--- src/rtl/instruction_loader.sv ---
// Byte-stream program loader: frames A5, len_lo, len_hi, data... into instruction memory writes.
// Optional trailing XOR checksum byte when LOADER_CHECKSUM_EN is defined.
module instruction_loader #(
   parameter int          DATA_WIDTH                = 32,
   parameter int          INSTRUCTIONMEM_ADDR_WIDTH = 13,
   parameter int unsigned RAM_DEPTH                 = 1 << INSTRUCTIONMEM_ADDR_WIDTH,
   parameter logic [7:0]  START_BYTE                = 8'hA5
) (
   input  logic                                 clock,
   input  logic                                 reset,
   input  logic [7:0]                           byteIn,
   input  logic                                 byteValid,
   output logic                                 byteReady,
   output logic                                 writeEnable,
   output logic [INSTRUCTIONMEM_ADDR_WIDTH-1:0] writeAddr,
   output logic [DATA_WIDTH-1:0]                writeData,
   output logic                                 cpuHold,
   output logic                                 loadDone,
   output logic                                 loadError
);

   localparam int BYTES = DATA_WIDTH / 8;
   localparam int IDX_W = (BYTES > 1) ? $clog2(BYTES) : 1;
   localparam logic [IDX_W-1:0] LAST_IDX = IDX_W'(BYTES - 1);

`ifdef LOADER_CHECKSUM_EN
   typedef enum logic [2:0] {S_IDLE, S_LEN_LO, S_LEN_HI, S_DATA, S_WRITE, S_DONE, S_CHECK} state_t;
`else
   typedef enum logic [2:0] {S_IDLE, S_LEN_LO, S_LEN_HI, S_DATA, S_WRITE, S_DONE} state_t;
`endif

   state_t                               state;
   logic [7:0]                           len_lo;
   logic [15:0]                          len_n;
   logic [15:0]                          len_full;
   logic [16:0]                          word_cnt;
   logic [INSTRUCTIONMEM_ADDR_WIDTH-1:0] addr;
   logic [IDX_W-1:0]                     byte_idx;
   logic [DATA_WIDTH-1:0]                word_buf;
   logic [DATA_WIDTH-1:0]                merged;
   logic                                 accept;
`ifdef LOADER_CHECKSUM_EN
   logic [7:0]                           csum;
`endif

   assign accept   = byteValid && byteReady;
   assign len_full = {byteIn, len_lo};

   // Word as it will look once the current byte lands in its little-endian lane.
   always_comb begin
      merged = word_buf;
      merged[8*byte_idx +: 8] = byteIn;
   end

   always_ff @(posedge clock) begin
      if (reset) begin
         state       <= S_IDLE;
         byteReady   <= 1'b1;
         writeEnable <= 1'b0;
         writeAddr   <= '0;
         writeData   <= '0;
         cpuHold     <= 1'b0;
         loadDone    <= 1'b0;
         loadError   <= 1'b0;
         len_lo      <= '0;
         len_n       <= '0;
         word_cnt    <= '0;
         addr        <= '0;
         byte_idx    <= '0;
         word_buf    <= '0;
`ifdef LOADER_CHECKSUM_EN
         csum        <= '0;
`endif
      end else begin
         writeEnable <= 1'b0;
         loadDone    <= 1'b0;
         case (state)
            S_IDLE: begin
               if (accept && byteIn == START_BYTE) begin
                  loadError <= 1'b0;
                  cpuHold   <= 1'b1;
                  addr      <= '0;
                  word_cnt  <= '0;
                  byte_idx  <= '0;
`ifdef LOADER_CHECKSUM_EN
                  csum      <= '0;
`endif
                  state     <= S_LEN_LO;
               end
            end
            S_LEN_LO: begin
               if (accept) begin
                  len_lo <= byteIn;
`ifdef LOADER_CHECKSUM_EN
                  csum   <= byteIn;
`endif
                  state  <= S_LEN_HI;
               end
            end
            S_LEN_HI: begin
               if (accept) begin
                  len_n <= len_full;
`ifdef LOADER_CHECKSUM_EN
                  csum  <= csum ^ byteIn;
`endif
                  if ({16'd0, len_full} > RAM_DEPTH) begin
                     loadError <= 1'b1;
                     cpuHold   <= 1'b0;
                     state     <= S_IDLE;
                  end else if (len_full == 16'd0) begin
`ifdef LOADER_CHECKSUM_EN
                     state     <= S_CHECK;
`else
                     state     <= S_DONE;
                     byteReady <= 1'b0;
                     loadDone  <= 1'b1;
                     cpuHold   <= 1'b0;
`endif
                  end else begin
                     state <= S_DATA;
                  end
               end
            end
            S_DATA: begin
               if (accept) begin
                  word_buf <= merged;
`ifdef LOADER_CHECKSUM_EN
                  csum     <= csum ^ byteIn;
`endif
                  if (byte_idx == LAST_IDX) begin
                     byte_idx    <= '0;
                     writeData   <= merged;
                     writeAddr   <= addr;
                     writeEnable <= 1'b1;
                     byteReady   <= 1'b0;
                     state       <= S_WRITE;
                  end else begin
                     byte_idx <= byte_idx + 1'b1;
                  end
               end
            end
            S_WRITE: begin
               addr     <= addr + 1'b1;
               word_cnt <= word_cnt + 17'd1;
               byteReady <= 1'b1;
               if (word_cnt + 17'd1 == {1'b0, len_n}) begin
`ifdef LOADER_CHECKSUM_EN
                  state     <= S_CHECK;
`else
                  state     <= S_DONE;
                  byteReady <= 1'b0;
                  loadDone  <= 1'b1;
                  cpuHold   <= 1'b0;
`endif
               end else begin
                  state <= S_DATA;
               end
            end
`ifdef LOADER_CHECKSUM_EN
            S_CHECK: begin
               if (accept) begin
                  cpuHold <= 1'b0;
                  if (byteIn == csum) begin
                     state     <= S_DONE;
                     byteReady <= 1'b0;
                     loadDone  <= 1'b1;
                  end else begin
                     loadError <= 1'b1;
                     state     <= S_IDLE;
                  end
               end
            end
`endif
            S_DONE: begin
               byteReady <= 1'b1;
               state     <= S_IDLE;
            end
            default: begin
               byteReady <= 1'b1;
               state     <= S_IDLE;
            end
         endcase
      end
   end

endmodule

--- config.mk ---
export PLATFORM = asap7
export DESIGN_NAME = instruction_loader
export DESIGN_NICKNAME = d
export VERILOG_FILES = /design/src/rtl/instruction_loader.sv
export SDC_FILE = /design/constraint.sdc
export NUM_CORES = 1
export LEC_CHECK = 0
export BUFFER_PORTS_ARGS = -buffer_cell BUFx2_ASAP7_75t_R
export CORE_MARGIN = 0.5
export CORE_UTILIZATION = 45
export CORNER = BC
export DETAILED_ROUTE_END_ITERATION = 10
export PLACE_DENSITY_LB_ADDON = 0.1
export SYNTH_ARGS = -nofsm -noshare
export SYNTH_HDL_FRONTEND = slang
export SYNTH_SLANG_ARGS = --single-unit
--- constraint.sdc ---
# times in ps, capacitances in fF
create_clock -name clock -period 840 [get_ports clock]
set_clock_uncertainty 15 [all_clocks]
set_input_delay 126 -clock clock [delete_from_list [all_inputs] [get_ports clock]]
set_output_delay 126 -clock clock [all_outputs]
set_load 3 [all_outputs]
# After elaboration in Yosys (flattened, before gate mapping)
# Index checks and enable logic that the tools add are counted.
# W data, S select, Z words.
[word_totals]
regBits = 141
elab_cells = 101
[classes]
add_sub_neg = 4
magnitude_cmp = 1
eq_ne = 17
n_shift = 2
mux = 40
bitwise = 3
reduce_logical = 20
[ops]
columns = ["operator", "n"]
rows = [
  ["$neg A5 Y34", 1],
  ["$pmux W17 S2", 1],
  ["$shift A8 B34 Y32 const A", 1],
  ["$shiftx A8 B34 Y32", 1],
  ["$bwmux W32", 1],
  ["$pmux W13 S2", 1],
  ["$mux W3", 8],
  ["$mux W1", 18],
  ["$ne A2 B2 Y1 const B", 9],
  ["$add A17 B1 Y17 const B", 1],
  ["$eq A17 B16 Y1", 1],
  ["$mux W17", 1],
  ["$gt A16 B14 Y1 const B", 1],
  ["$logic_not A16 Y1", 1],
  ["$pmux W3 S5", 1],
  ["$add A13 B1 Y13 const B", 1],
  ["$mux W13", 1],
  ["$reduce_and A5 Y1", 2],
  ["$eq A8 B8 Y1 const B", 1],
  ["$reduce_and A2 Y1", 4],
  ["$eq A3 B2 Y1 const B", 2],
  ["$mux W2", 3],
  ["$reduce_and A3 Y1", 2],
  ["$reduce_and A6 Y1", 1],
  ["17 further kinds", 23],
]

# Depth between registers and ports, before layout
# Gate-level depths: netlist of the first run.
[depth]
ltp_word = 5
depth_mapped = 10
ltp_nobuf = 8

# Worst setup path before layout of the first run
# Ideal clock, no wire load.
[synth_path]
path_type = "in2reg"
start = "input byteIn[7]"
end = "register addr[12]"
setup_time_ps = 15.0
arrival_ps = 335.0
required_ps = 810.0
path_slack_ps = 475.0
path_stages = 9
n_path_buf = 1
path_cell_list = "BUFx2 > AND4x1 > INVx1 > OR4x1 > AO211x2 > OR5x1 > OR3x1 > XNOR2x2 > AND2x2"
[synth_between]
elab_chain_len = 4
[synth_lines]
columns = ["item", "line", "source"]
rows = [
  ["start: declaration", "11", "input logic [7:0] byteIn,"],
  ["$eq A8 B8 Y1", "79", "if (accept && byteIn == START_BYTE) begin"],
  ["$logic_and A1 B1 Y1", "79", ""],
  ["$ne A2 B2 Y1 (no source line)", "--", ""],
  ["$reduce_and A2 Y1 (no source line)", "--", ""],
  ["end signal: assignment", "143", "addr <= addr + 1'b1;"],
  ["end: declaration", "37", "logic [INSTRUCTIONMEM_ADDR_WIDTH-1:0] addr;"],
]
# No other way between the ends.
# A chain may end at the register's enable or synchronous reset.

==> key figures, run 1 <==
Floorplanning
  • Row count: 52
  • Die W: 15.2 um
  • Total core area: approximately 200 um^2
  • Die height: 15.2 um
  • Starting Density: a little under half
  • Ports: 61
  • Full die area: 232 um^2

Placed design
  • Placed cells: 816
  • Port Buffer Count: 60
  • Hpwl dp: 1140 um
  • Dpl ws: 398 ps
  • GPL Wtd Cong: roughly 0.56

Timing
  • Fmax: approximately 2600 MHz
  • Unrepaired setup endpoints after global routing: false
  • Min cycle time layout: roughly 380 ps
  • Final Hold Viols: 0
  • Fin crit share: 45.7%
  • Actual slew at the worst max-slew pin: between 150 and 200 ps
  • TNS Setup: 0 ps
  • Slew HR: 43.4%
  • Slew Viols, Final: 0
  • Final worst setup slack: 456 ps
  • Setup violators final: 0

Synthesis
  • Yosys synthesis warning count: 1
  • #FFs+latches synth: 133
  • Top cells by count, synth: DFFHQNx1 (133), INVx1 (98), OA211x2 (71), AO21x1 (68), NAND2x1 (68)
  • Net Count, Synth: just over 700
  • Mapped Area: 91.3 um^2
  • Netlist cell types: 30
  • Top cells by area, synth: DFFHQNx1 (42%), OA211x2 (9.1%), AO21x1 (6.5%)
  • Mean Syn Cell Area: 0.130 um^2
  • Yosys top cell area share: 42.5%
  • Mapped Cells: 704
  • Post-synth top flop: DFFHQNx1
  • Ys async rst share: 0%
  • Most frequent cell after synthesis: DFFHQNx1
  • Leading area contributor after synthesis: DFFHQNx1
  • Sequential share of the synthesized area: 42.5%

Clock tree
  • Worst-case clock buffer depth: 2
  • CTS tree: built
  • Num CTS Buffers: 17
  • Resized cells post-CTS: 0
  • CTS root buffer: BUFx4
  • Hold-fix buffers at CTS: 0
  • CTS H-tree lvls: 4
  • Clock Latency Late Sink: approximately 60 ps
  • Post-CTS Setup Bufs: 0
  • Clock transition at path regs: 14 ps
  • TritonCTS Sinks: around 130

Critical path
  • Req. time, crit path: around 900 ps
  • Crit path from: reset
  • Crit end category: flop
  • Kind of start point of the critical path: input port
  • CP Max Fanout: 53
  • Critical R2R Launch: word_cnt[0]$_SDFFE_PP0P_
  • Crit path kind: input port to flop
  • Crit path DAT: about 430 ps

Power
  • Pwr dens: around 6600 nW/um^2
  • Peak supply drop: 2.24 mV
  • Leak pwr: 65.1 nW

GRT
  • First-pass GRT wire length: 2740 um
  • Global-route usage over all layers: 9.29%
  • Number of global-route vias before repair: about 5.7k
  • Pin count of the biggest net entering global routing: 54
  • GRT overflow: 0

Job
  • Max-cap viol count: 0

Final layout
  • N_diodes: 0
  • Share of layout cells above drive strength 1: 30.8%
  • Cell Count, Final, Fillers Out: 848
  • Area grow syn2layout: 10.6%
  • Layout Nets: between 700 and 800

Detailed routing
  • DR WL M4: slightly above 90 um
  • M2 WL: 721 um
  • DR iter-0 viols: 94
  • Wire per inst: slightly below 2 um
  • Post-route DRC: 0
  • Via density per instance: about 7.1
  • Final Routed Wirelength: around 1700 um
  • DRT antenna net count: 0
  • WL M3: a little over 800 um
  • Pre-Repair DR Iteration Count: 4
  • DR vias: 6,024

Worst hold path
  • Min-delay src: writeData[21]$_SDFFE_PP0P_
  • Hold WC Path Type: flop to flop

Outcome
  • Run status: completed
-- logic make-up after synthesis --
logic type | Yosys count | share of synthesized area, %
simple gates | 180 | 17.9
flops | 133 | 42.5
compound gates | 214 | 25.9
xor+xnor | 25 | 4.42
buf+inv | 152 | 9.25
-- worst max-delay path: stages --
cell	delay [ps]
BUFx2	72
INVx1	73
BUFx3	51
AND2x2	42
OA211x2	34
-- cell type report --
| class | count | area (um^2) |
|---|---|---|
| repair buffers | 62 | 4.55 |
| multi-input cells | 419 | 44.1 |
| well taps | 104 | 3.03 |
| inverters | 98 | 4.29 |
| clock buffers | 23 | 5.10 |
| fillers | 1042 | 98.5 |
| clock inverters | 9 | 1.11 |
| flip-flops and latches | 133 | 38.8 |
-- cell usage in the layout (no fill, tap or decap), types with 9 or more instances in the layout --
master	instances
DFFHQNx1	133
INVx1	98
OA211x2	71
NAND2x1	68
AO21x1	68
BUFx2	61
AOI21x1	37
OR3x1	27
NOR2x1	18
BUFx10	16
XNOR2x2	15
AND3x1	14
AND2x2	12
OR4x1	12
OR2x2	12
OA21x2	11
AOI211x1	10
OAI21x1	9
-- path summary, 6_finish.rpt --
check	endpoint	slack (ps)	depth (start not counted)
min reg2reg	writeData[21]$_SDFFE_PP0P_	21	1
max reg2reg	state[2]$_SDFFE_PP0P_	490	8
max	addr[8]$_SDFFE_PP0P_	456	5
min	writeData[21]$_SDFFE_PP0P_	21	1
-- flip-flops by register name, indices dropped and copies added (netlist names) --
| name | count |
|---|---|
| addr | 13 |
| byteReady | 1 |
| byte_idx | 2 |
| cpuHold | 1 |
| len_lo | 8 |
| len_n | 16 |
| loadDone | 1 |
| loadError | 1 |
| state | 3 |
| word_buf | 24 |
| word_cnt | 17 |
| writeAddr | 13 |
| writeData | 32 |
| writeEnable | 1 |
-- routing by layer --
layer	global-route usage (%)	up-vias	part of all wire, %
M6	0	0	0
M5	2.27	0	2.5
M4	2.73	60	5.5
M3	18.3	235	49
M7	0	-	0
M2	22.0	3302	43
M1	-	2427	-
-- report_power, final --
part	switching, W	total (W)	internal (W)	leakage (nW)
clock	0.000110	0.000290	0.000180	5.65
combinational	0.0000506	0.000103	0.0000523	37.5
sequential	0.0000130	0.000274	0.000261	21.9
-- through the flow --
| step | cell area (um^2) | total power, W | hold WS, ps | utilization (%) |
|---|---|---|---|---|
| floorplan | 91.3 | 0.000376 | 20.1 | - |
| detailed placement | 94.7 | 0.000384 | 21.2 | 47.5 |
| finish | 101 | 0.000667 | 21.1 | 50.6 |
| CTS | 101 | 0.000670 | 21.5 | 50.6 |
| global route | 101 | 0.000684 | 21.9 | 50.6 |
| global placement | 94.7 | 0.000383 | 21.0 | 47.5 |
Power figures use the tool's default switching activity.
==> run 2: changes to the inputs <==
- clock period: 840 -> 400 ps (I/O delays scaled with it)
==> run 2 against run 1 <==
  * Sequential cell count is the same
  * Sequential share of layout area shrank 0.54 points
  * Hold slack lost 13 ps
  * Via count grew 1.6%
  * Non-clock buffer count grew 8
  * Cell area grew 1.4%
  * Utilization grew 0.72 points
  * Clock power grew 120%
  * First-iteration DRC count grew 62%
  * Final cell count grew 0.83%
  * Critical path type is now flop to flop
  * Largest cell class unchanged
==> key figures, run 2 (synthesized netlist as in run 1, its figures left out) <==
Critical path
  • CP max stage cell: DFFHQNx1
  • Crit end category: flop
  • Crit path kind: flop to flop
  • Req. time, crit path: 444 ps (-439 ps)
  • CP Max Fanout: 9 (-83%)
  • Max incr delay on CP: 56 ps (-17 ps)
  • Buf+Inv Stages, Crit Path: 0 (-3)
  • Largest delay contributor family on the critical path: simple AND/OR/NAND/NOR gates
  • Crit path DAT: 382 ps (-44 ps)
  • Kind of start point of the critical path: flop
  • Critical path cell sequence: OR4x2 > OR4x2 > OR4x1 > OR4x1 > OA21x2 > OR5x1 > AO221x1 > OA211x2

Timing
  • TNS Setup: 0 ps (unchanged)
  • Hold_ws: 8.36 ps (-12.7 ps)
  • Slew HR: 59.0% (+16 points)
  • Final Hold Viols: 0 (unchanged)
  • Setup violators final: 0 (unchanged)
  • Unrepaired setup endpoints after global routing: false
  • Fin crit share: 84.7%
  • Final worst setup slack: 61.2 ps (-395 ps)
  • Min cycle time layout: 339 ps
  • Fmax: 2950 MHz
  • Actual slew at the worst max-slew pin: 131 ps (-49.7 ps)
  • Slew Viols, Final: 0 (unchanged)

Clock tree
  • TritonCTS Sinks: 133 (unchanged)
  • Post-CTS Setup Bufs: 0 (unchanged)
  • Worst-case clock buffer depth: 2 (unchanged)
  • Clock Latency Late Sink: 63 ps (about the same)
  • Num CTS Buffers: 17 (unchanged)
  • CTS H-tree lvls: 4 (unchanged)
  • Resized cells post-CTS: 0 (unchanged)
  • Hold-fix buffers at CTS: 0 (unchanged)
  • Clock transition at path regs: 12 ps (-2 ps)
  • CTS tree: built
  • CTS root buffer: BUFx4

Floorplanning
  • Ports: 61 (unchanged)
  • Starting Density: 45.8% (unchanged)
  • Die height: 15.2 um (unchanged)
  • Total core area: 199 um^2 (unchanged)
  • Full die area: 232 um^2 (unchanged)
  • Row count: 52 (unchanged)
  • Die W: 15.2 um (unchanged)

Placed design
  • Port Buffer Count: 60 (unchanged)
  • Hpwl dp: 1180 um (+3.6%)
  • GPL Wtd Cong: 0.539 (-4.4%)
  • Dpl ws: 59.9 ps (-338 ps)

Final layout
  • End-of-flow core utilization: 51.3% (+0.72 points)
  • Most frequent cells in the layout: DFFHQNx1 (133), INVx1 (98), OA211x2 (71), NAND2x1 (68), AO21x1 (68)
  • Commonest non-fill, non-tap cell in the layout: DFFHQNx1
  • Max reg flops: 32 (unchanged)
  • Share of layout cells above drive strength 1: 31.4% (+0.65 points)
  • Biggest regs: writeData x32, word_buf x24, word_cnt x17
  • Layout Nets: 750 (+1.1%)
  • N_diodes: 0 (unchanged)
  • Largest Register: writeData
  • Area grow syn2layout: 12.1%

Detailed routing
  • Post-route DRC: 0 (unchanged)
  • Final Routed Wirelength: 1750 um (+3.8%)
  • DR vias: 6,120 (+1.6%)
  • Wire per inst: 2.05 um (+2.9%)
  • DRT antenna net count: 0 (unchanged)
  • DR iter-0 viols: 152 (+62%)
  • Via density per instance: 7.16 (+0.76%)
  • Pre-Repair DR Iteration Count: 2 (-2)

GRT
  • GRT overflow: 0 (unchanged)
  • Number of global-route vias before repair: 5,694 (-0.38%)
  • First-pass GRT wire length: 2770 um (+1.2%)
  • Global-route usage over all layers: 9.47% (+0.18 points)
  • Pin count of the biggest net entering global routing: 49 (-9.3%)

Worst hold path
  • Hold WC Path Type: input port to flop

Power
  • Peak supply drop: 4.90 mV (+120%)
  • Pwr dens: 14,000 nW/um^2 (+110%)
  • Leak pwr: 66.6 nW (+2.4%)

Outcome
  • Run status: completed

Job
  • Max-cap viol count: 0 (unchanged)
-- run 2: changes by cell type in the layout (fill, tap and decap cells not counted) --
cell / change
BUFx12: +2
BUFx2: -1
BUFx3: +7
BUFx6f: +1
CKINVDCx5p33: +1
CKINVDCx6p67: +1
INVx3: -2
INVx6: -2
-- run 2: layout make-up --
type                    instances  area, um^2
clock buffers                  24        5.50
clock inverters                 7        1.40
fillers                       984        97.0
inverters                      98        4.29
multi-input cells             419        44.1
flip-flops and latches        133        38.8
well taps                     104        3.03
repair buffers                 70        5.31
-- run 2: path summary, 6_finish.rpt --
| kind | from | endpoint | slack (ps) | cells after the start |
|---|---|---|---|---|
| min reg2reg | writeData[19]$_SDFFE_PP0P_ | writeData[19]$_SDFFE_PP0P_ | 21 | 1 |
| min | byteIn[0] | writeData[24]$_SDFFE_PP0P_ | 8 | 3 |
| max | word_cnt[0]$_SDFFE_PP0P_ | state[1]$_SDFFE_PP0P_ | 61 | 8 |
| max reg2reg | word_cnt[0]$_SDFFE_PP0P_ | state[1]$_SDFFE_PP0P_ | 61 | 8 |
-- run 2: power by group --
part,total [W],internal [W],switching [W]
Sequential,0.000575,0.000548,0.0000268
Clock,0.000637,0.000407,0.000230
Combinational,0.000217,0.000108,0.000109
Total,0.00143,0.00106,0.000366
-- run 2: metal layers --
layer	wire length, um	track usage (%)	vias to the layer above
M3	859	18.5	255
M6	0	0	0
M2	732	22.4	3362
M4	115	2.94	60
M5	43	2.39	0
M1	-	-	2443
M7	0	0	-
-- run 2: through the flow --
| step | power (W) | cell area [um^2] | cells |
|---|---|---|---|
| 2_1_floorplan | 0.000789 | 91.3 | 704 |
| 4_1_cts | 0.00144 | 102 | 855 |
| 5_1_grt | 0.00146 | 102 | 855 |
| 6_report | 0.00143 | 102 | 855 |
| 3_5_place_dp | 0.000807 | 95.5 | 824 |
| 3_3_place_gp | 0.000808 | 95.5 | 824 |
-- run 2: worst reg2reg max path, stage by stage, from the launching register on --
cell and delay (ps):
DFFHQNx1 56, OR4x2 47, OR4x2 41, OR4x1 48
OR4x1 32, OA21x2 13, OR5x1 37, AO221x1 25
OA211x2 23
==> run 3: changes to the inputs <==
- ABC_AREA: unset -> 1
- clock period: 400 -> 320 ps (I/O delays scaled with it)
==> run 3 against run 2 <==
  * Critical path type unchanged
  * Largest cell class unchanged
  * Synthesized cell count grew 12%
  * Setup slack got worse by 27 ps
  * Global-route usage decreased by 0.25 points
  * Via count is 6.1% higher
  * Highest routed layer unchanged
  * Die area rose by 7.8%
  * Register-to-register slack worse by 27 ps
==> key figures, run 3 <==
GRT
  • GRT overflow: 0 (unchanged)
  • Global-route usage over all layers: 9.22% (-0.25 points)
  • Pin count of the biggest net entering global routing: 71 (+45%)
  • First-pass GRT wire length: 2960 um (+6.8%)
  • Number of global-route vias before repair: 6,256 (+9.9%)

Timing
  • Slew HR: 56.4% (-2.6 points)
  • Fin crit share: 89.4% (+4.7 points)
  • Fmax: 3490 MHz (+18%)
  • Final Hold Viols: 0 (unchanged)
  • Final worst setup slack: 33.8 ps (-27.4 ps)
  • Actual slew at the worst max-slew pin: 139 ps (+8.18 ps)
  • Min cycle time layout: 286 ps (-52.6 ps)
  • Setup violators final: 0 (unchanged)
  • Unrepaired setup endpoints after global routing: false
  • Slew Viols, Final: 0 (unchanged)
  • TNS Setup: 0 ps (unchanged)

Detailed routing
  • Via density per instance: 6.81 (-4.9%)
  • Final Routed Wirelength: 1800 um (+3.0%)
  • Post-route DRC: 0 (unchanged)
  • DR vias: 6,492 (+6.1%)
  • M2 WL: 757 um (+3.4%)
  • Pre-Repair DR Iteration Count: 3 (+1)
  • DR iter-0 viols: 118 (-22%)
  • DR WL M4: 95 um (-17%)
  • WL M3: 909 um (+5.8%)
  • DRT antenna net count: 0 (unchanged)
  • Wire per inst: 1.89 um (-7.7%)

Clock tree
  • Resized cells post-CTS: 0 (unchanged)
  • Clock transition at path regs: 12 ps (about the same)
  • Num CTS Buffers: 17 (unchanged)
  • CTS H-tree lvls: 4 (unchanged)
  • Worst-case clock buffer depth: 2 (unchanged)
  • CTS root buffer: BUFx4
  • Hold-fix buffers at CTS: 3 (+3)
  • TritonCTS Sinks: 133 (unchanged)
  • Post-CTS Setup Bufs: 0 (unchanged)
  • CTS tree: built
  • Clock Latency Late Sink: 62 ps (about the same)

Final layout
  • N_diodes: 0 (unchanged)
  • Largest Register: writeData
  • Fill count: 1,120 (+14%)
  • Share of layout cells above drive strength 1: 29.6% (-1.9 points)
  • Fin area: 110 um^2 (+7.2%)
  • Layout Nets: 845 (+13%)
  • Most frequent cells in the layout: DFFHQNx1 (133), AO21x1 (106), INVx1 (102), AOI21x1 (78), NOR2x1 (67)
  • Biggest regs: writeData x32, word_buf x24, word_cnt x17
  • Commonest non-fill, non-tap cell in the layout: DFFHQNx1
  • Area taken by multi-input logic gates: 51.6 um^2 (+17%)
  • Max reg flops: 32 (unchanged)
  • Reg area: 38.8 um^2 (unchanged)
  • Area grow syn2layout: 11.0%

Synthesis
  • Ys async rst share: 0% (unchanged)
  • Yosys synthesis warning count: 1 (unchanged)
  • Yosys top cell area share: 39.2% (-3.3 points)
  • Post-synth top flop: DFFHQNx1
  • Mapped Area: 98.9 um^2 (+8.3%)
  • Most frequent cell after synthesis: DFFHQNx1
  • Top cells by area, synth: DFFHQNx1 (39%), AO21x1 (9.4%), AOI21x1 (9.2%)
  • Leading area contributor after synthesis: DFFHQNx1
  • Sequential share of the synthesized area: 39.2% (-3.3 points)
  • #FFs+latches synth: 133 (unchanged)
  • Netlist cell types: 33 (+10%)
  • Net Count, Synth: 800 (+12%)
  • Mapped Cells: 789 (+12%)
  • Mean Syn Cell Area: 0.125 um^2 (-3.4%)
  • Top cells by count, synth: DFFHQNx1 (133), AO21x1 (106), INVx1 (102), AOI21x1 (78), NOR2x1 (67)

Floorplanning
  • Starting Density: 46.0% (+0.22 points)
  • Row count: 54 (+3.8%)
  • Full die area: 250 um^2 (+7.8%)
  • Die height: 15.8 um (+3.8%)
  • Ports: 61 (unchanged)
  • Die W: 15.8 um (+3.8%)
  • Total core area: 215 um^2 (+7.8%)

Outcome
  • Run status: completed

Critical path
  • Req. time, crit path: 352 ps (-92 ps)
  • R2r setup slk: 34 ps (-27 ps)
  • Reg2reg path depth: 12 (+4)
  • Critical R2R Launch: word_cnt[0]$_SDFFE_PP0P_
  • Crit path DAT: 318 ps (-65 ps)
  • RR Endpoint: cpuHold$_SDFFE_PP0P_
  • Crit path kind: flop to flop
  • Crit end category: flop
  • Kind of start point of the critical path: flop
  • CP Max Fanout: 7 (-2)

Job
  • Max-cap viol count: 0 (unchanged)

Power
  • Power Internal: 0.00136 W (+28%)
  • Pwr dens: 17,700 nW/um^2 (+27%)
  • Sequential power share: 38.7% (-1.5 points)
  • Peak supply drop: 5.24 mV (+6.9%)
  • Share of total power in the clock network: 38.7% (-5.9 points)
  • Comb pwr share: 22.7% (+7.5 points)
  • Switch share: 29.7% (+4.1 points)
  • Sw Pwr: 0.000577 W (+58%)
  • Leak pwr: 70.3 nW (+5.6%)

Worst hold path
  • Min-delay src: byteIn[6]
  • Hold Path End: len_lo[6]$_SDFFE_PP0P_
  • Worst hold path cell count: 2 (-1)
  • Hold WC Path Type: input port to flop

Placed design
  • Dpl ws: 39.0 ps (-20.9 ps)
  • GPL Wtd Cong: 0.550 (+2.1%)
  • Port Buffer Count: 60 (unchanged)
  • DP Area: 104 um^2 (+8.5%)
  • Hpwl dp: 1240 um (+5.1%)
[run 3: cells by family after synthesis]
| group | count (synthesis) | synth area share [%] |
|---|---|---|
| AOI/OAI and AO/OA | 274 | 28.4 |
| and+or+nand+nor | 201 | 19.4 |
| buffers and inverters | 155 | 8.63 |
| DFF | 133 | 39.2 |
| xor gates and xnor gates | 26 | 4.29 |
[run 3: cell type report]
| cell class | count | area share (%) |
|---|---|---|
| Inverter | 105 | 4.26 |
| Clock buffer | 24 | 4.75 |
| Timing Repair Buffer | 76 | 5.25 |
| Multi-Input combinational cell | 501 | 47.0 |
| Tap cell | 108 | 2.87 |
| Clock inverter | 7 | 0.571 |
| Sequential cell | 133 | 35.3 |
[run 3: power by group through the flow]
stage                     combinational [W]  clock, W  sequential [W]
after global routing               0.000462  0.000779        0.000753
after detailed placement           0.000440         0        0.000770
after floorplan                    0.000408         0        0.000760
final                              0.000440  0.000751        0.000751
after global placement             0.000438         0        0.000770
after CTS                          0.000442  0.000758        0.000751
[run 3: worst max path at each step]
stage	from	end	slack [ps]	depth (start not counted)
floorplan	word_cnt[1]$_SDFFE_PP0P_	cpuHold$_SDFFE_PP0P_	58	12
global placement	word_cnt[0]$_SDFFE_PP0P_	state[1]$_SDFFE_PP0P_	43	11
detailed placement	word_cnt[0]$_SDFFE_PP0P_	state[1]$_SDFFE_PP0P_	39	10
CTS	word_cnt[0]$_SDFFE_PP0P_	cpuHold$_SDFFE_PP0P_	36	12
global route	word_cnt[0]$_SDFFE_PP0P_	cpuHold$_SDFFE_PP0P_	22	12
finish	word_cnt[0]$_SDFFE_PP0P_	cpuHold$_SDFFE_PP0P_	34	12
[run 3: per-stage QoR]
step           util [%]  total power [W]  hold WS, ps  std cells
5_1_grt            51.1          0.00199        0.269        954
6_report           51.1          0.00194         1.93        954
2_1_floorplan         -          0.00117         19.8        789
3_3_place_gp       48.2          0.00121         20.5        918
4_1_cts            51.0          0.00195       0.0820        952
3_5_place_dp       48.2          0.00121         21.0        918
[run 3: metal layers]
| metal | part of all wire [%] | track usage, % |
|---|---|---|
| M2 | 42 | 21.3 |
| M3 | 50 | 18.9 |
| M4 | 5.3 | 2.31 |
| M5 | 2.2 | 2.31 |
| M6 | 0 | 0 |
| M7 | 0 | 0 |
[run 3: critical path: stages (launching register included)]
cell,delay [ps]
DFFHQNx1,63
NOR2x2,21
NAND2x2,16
NOR2x2,23
NAND2x2,16
XOR2x1,21
XNOR2x1,19
NOR2x1,10
NAND2x1,14
NOR2x2,14
AOI21x1,14
OAI21x1,11
AOI21x1,10
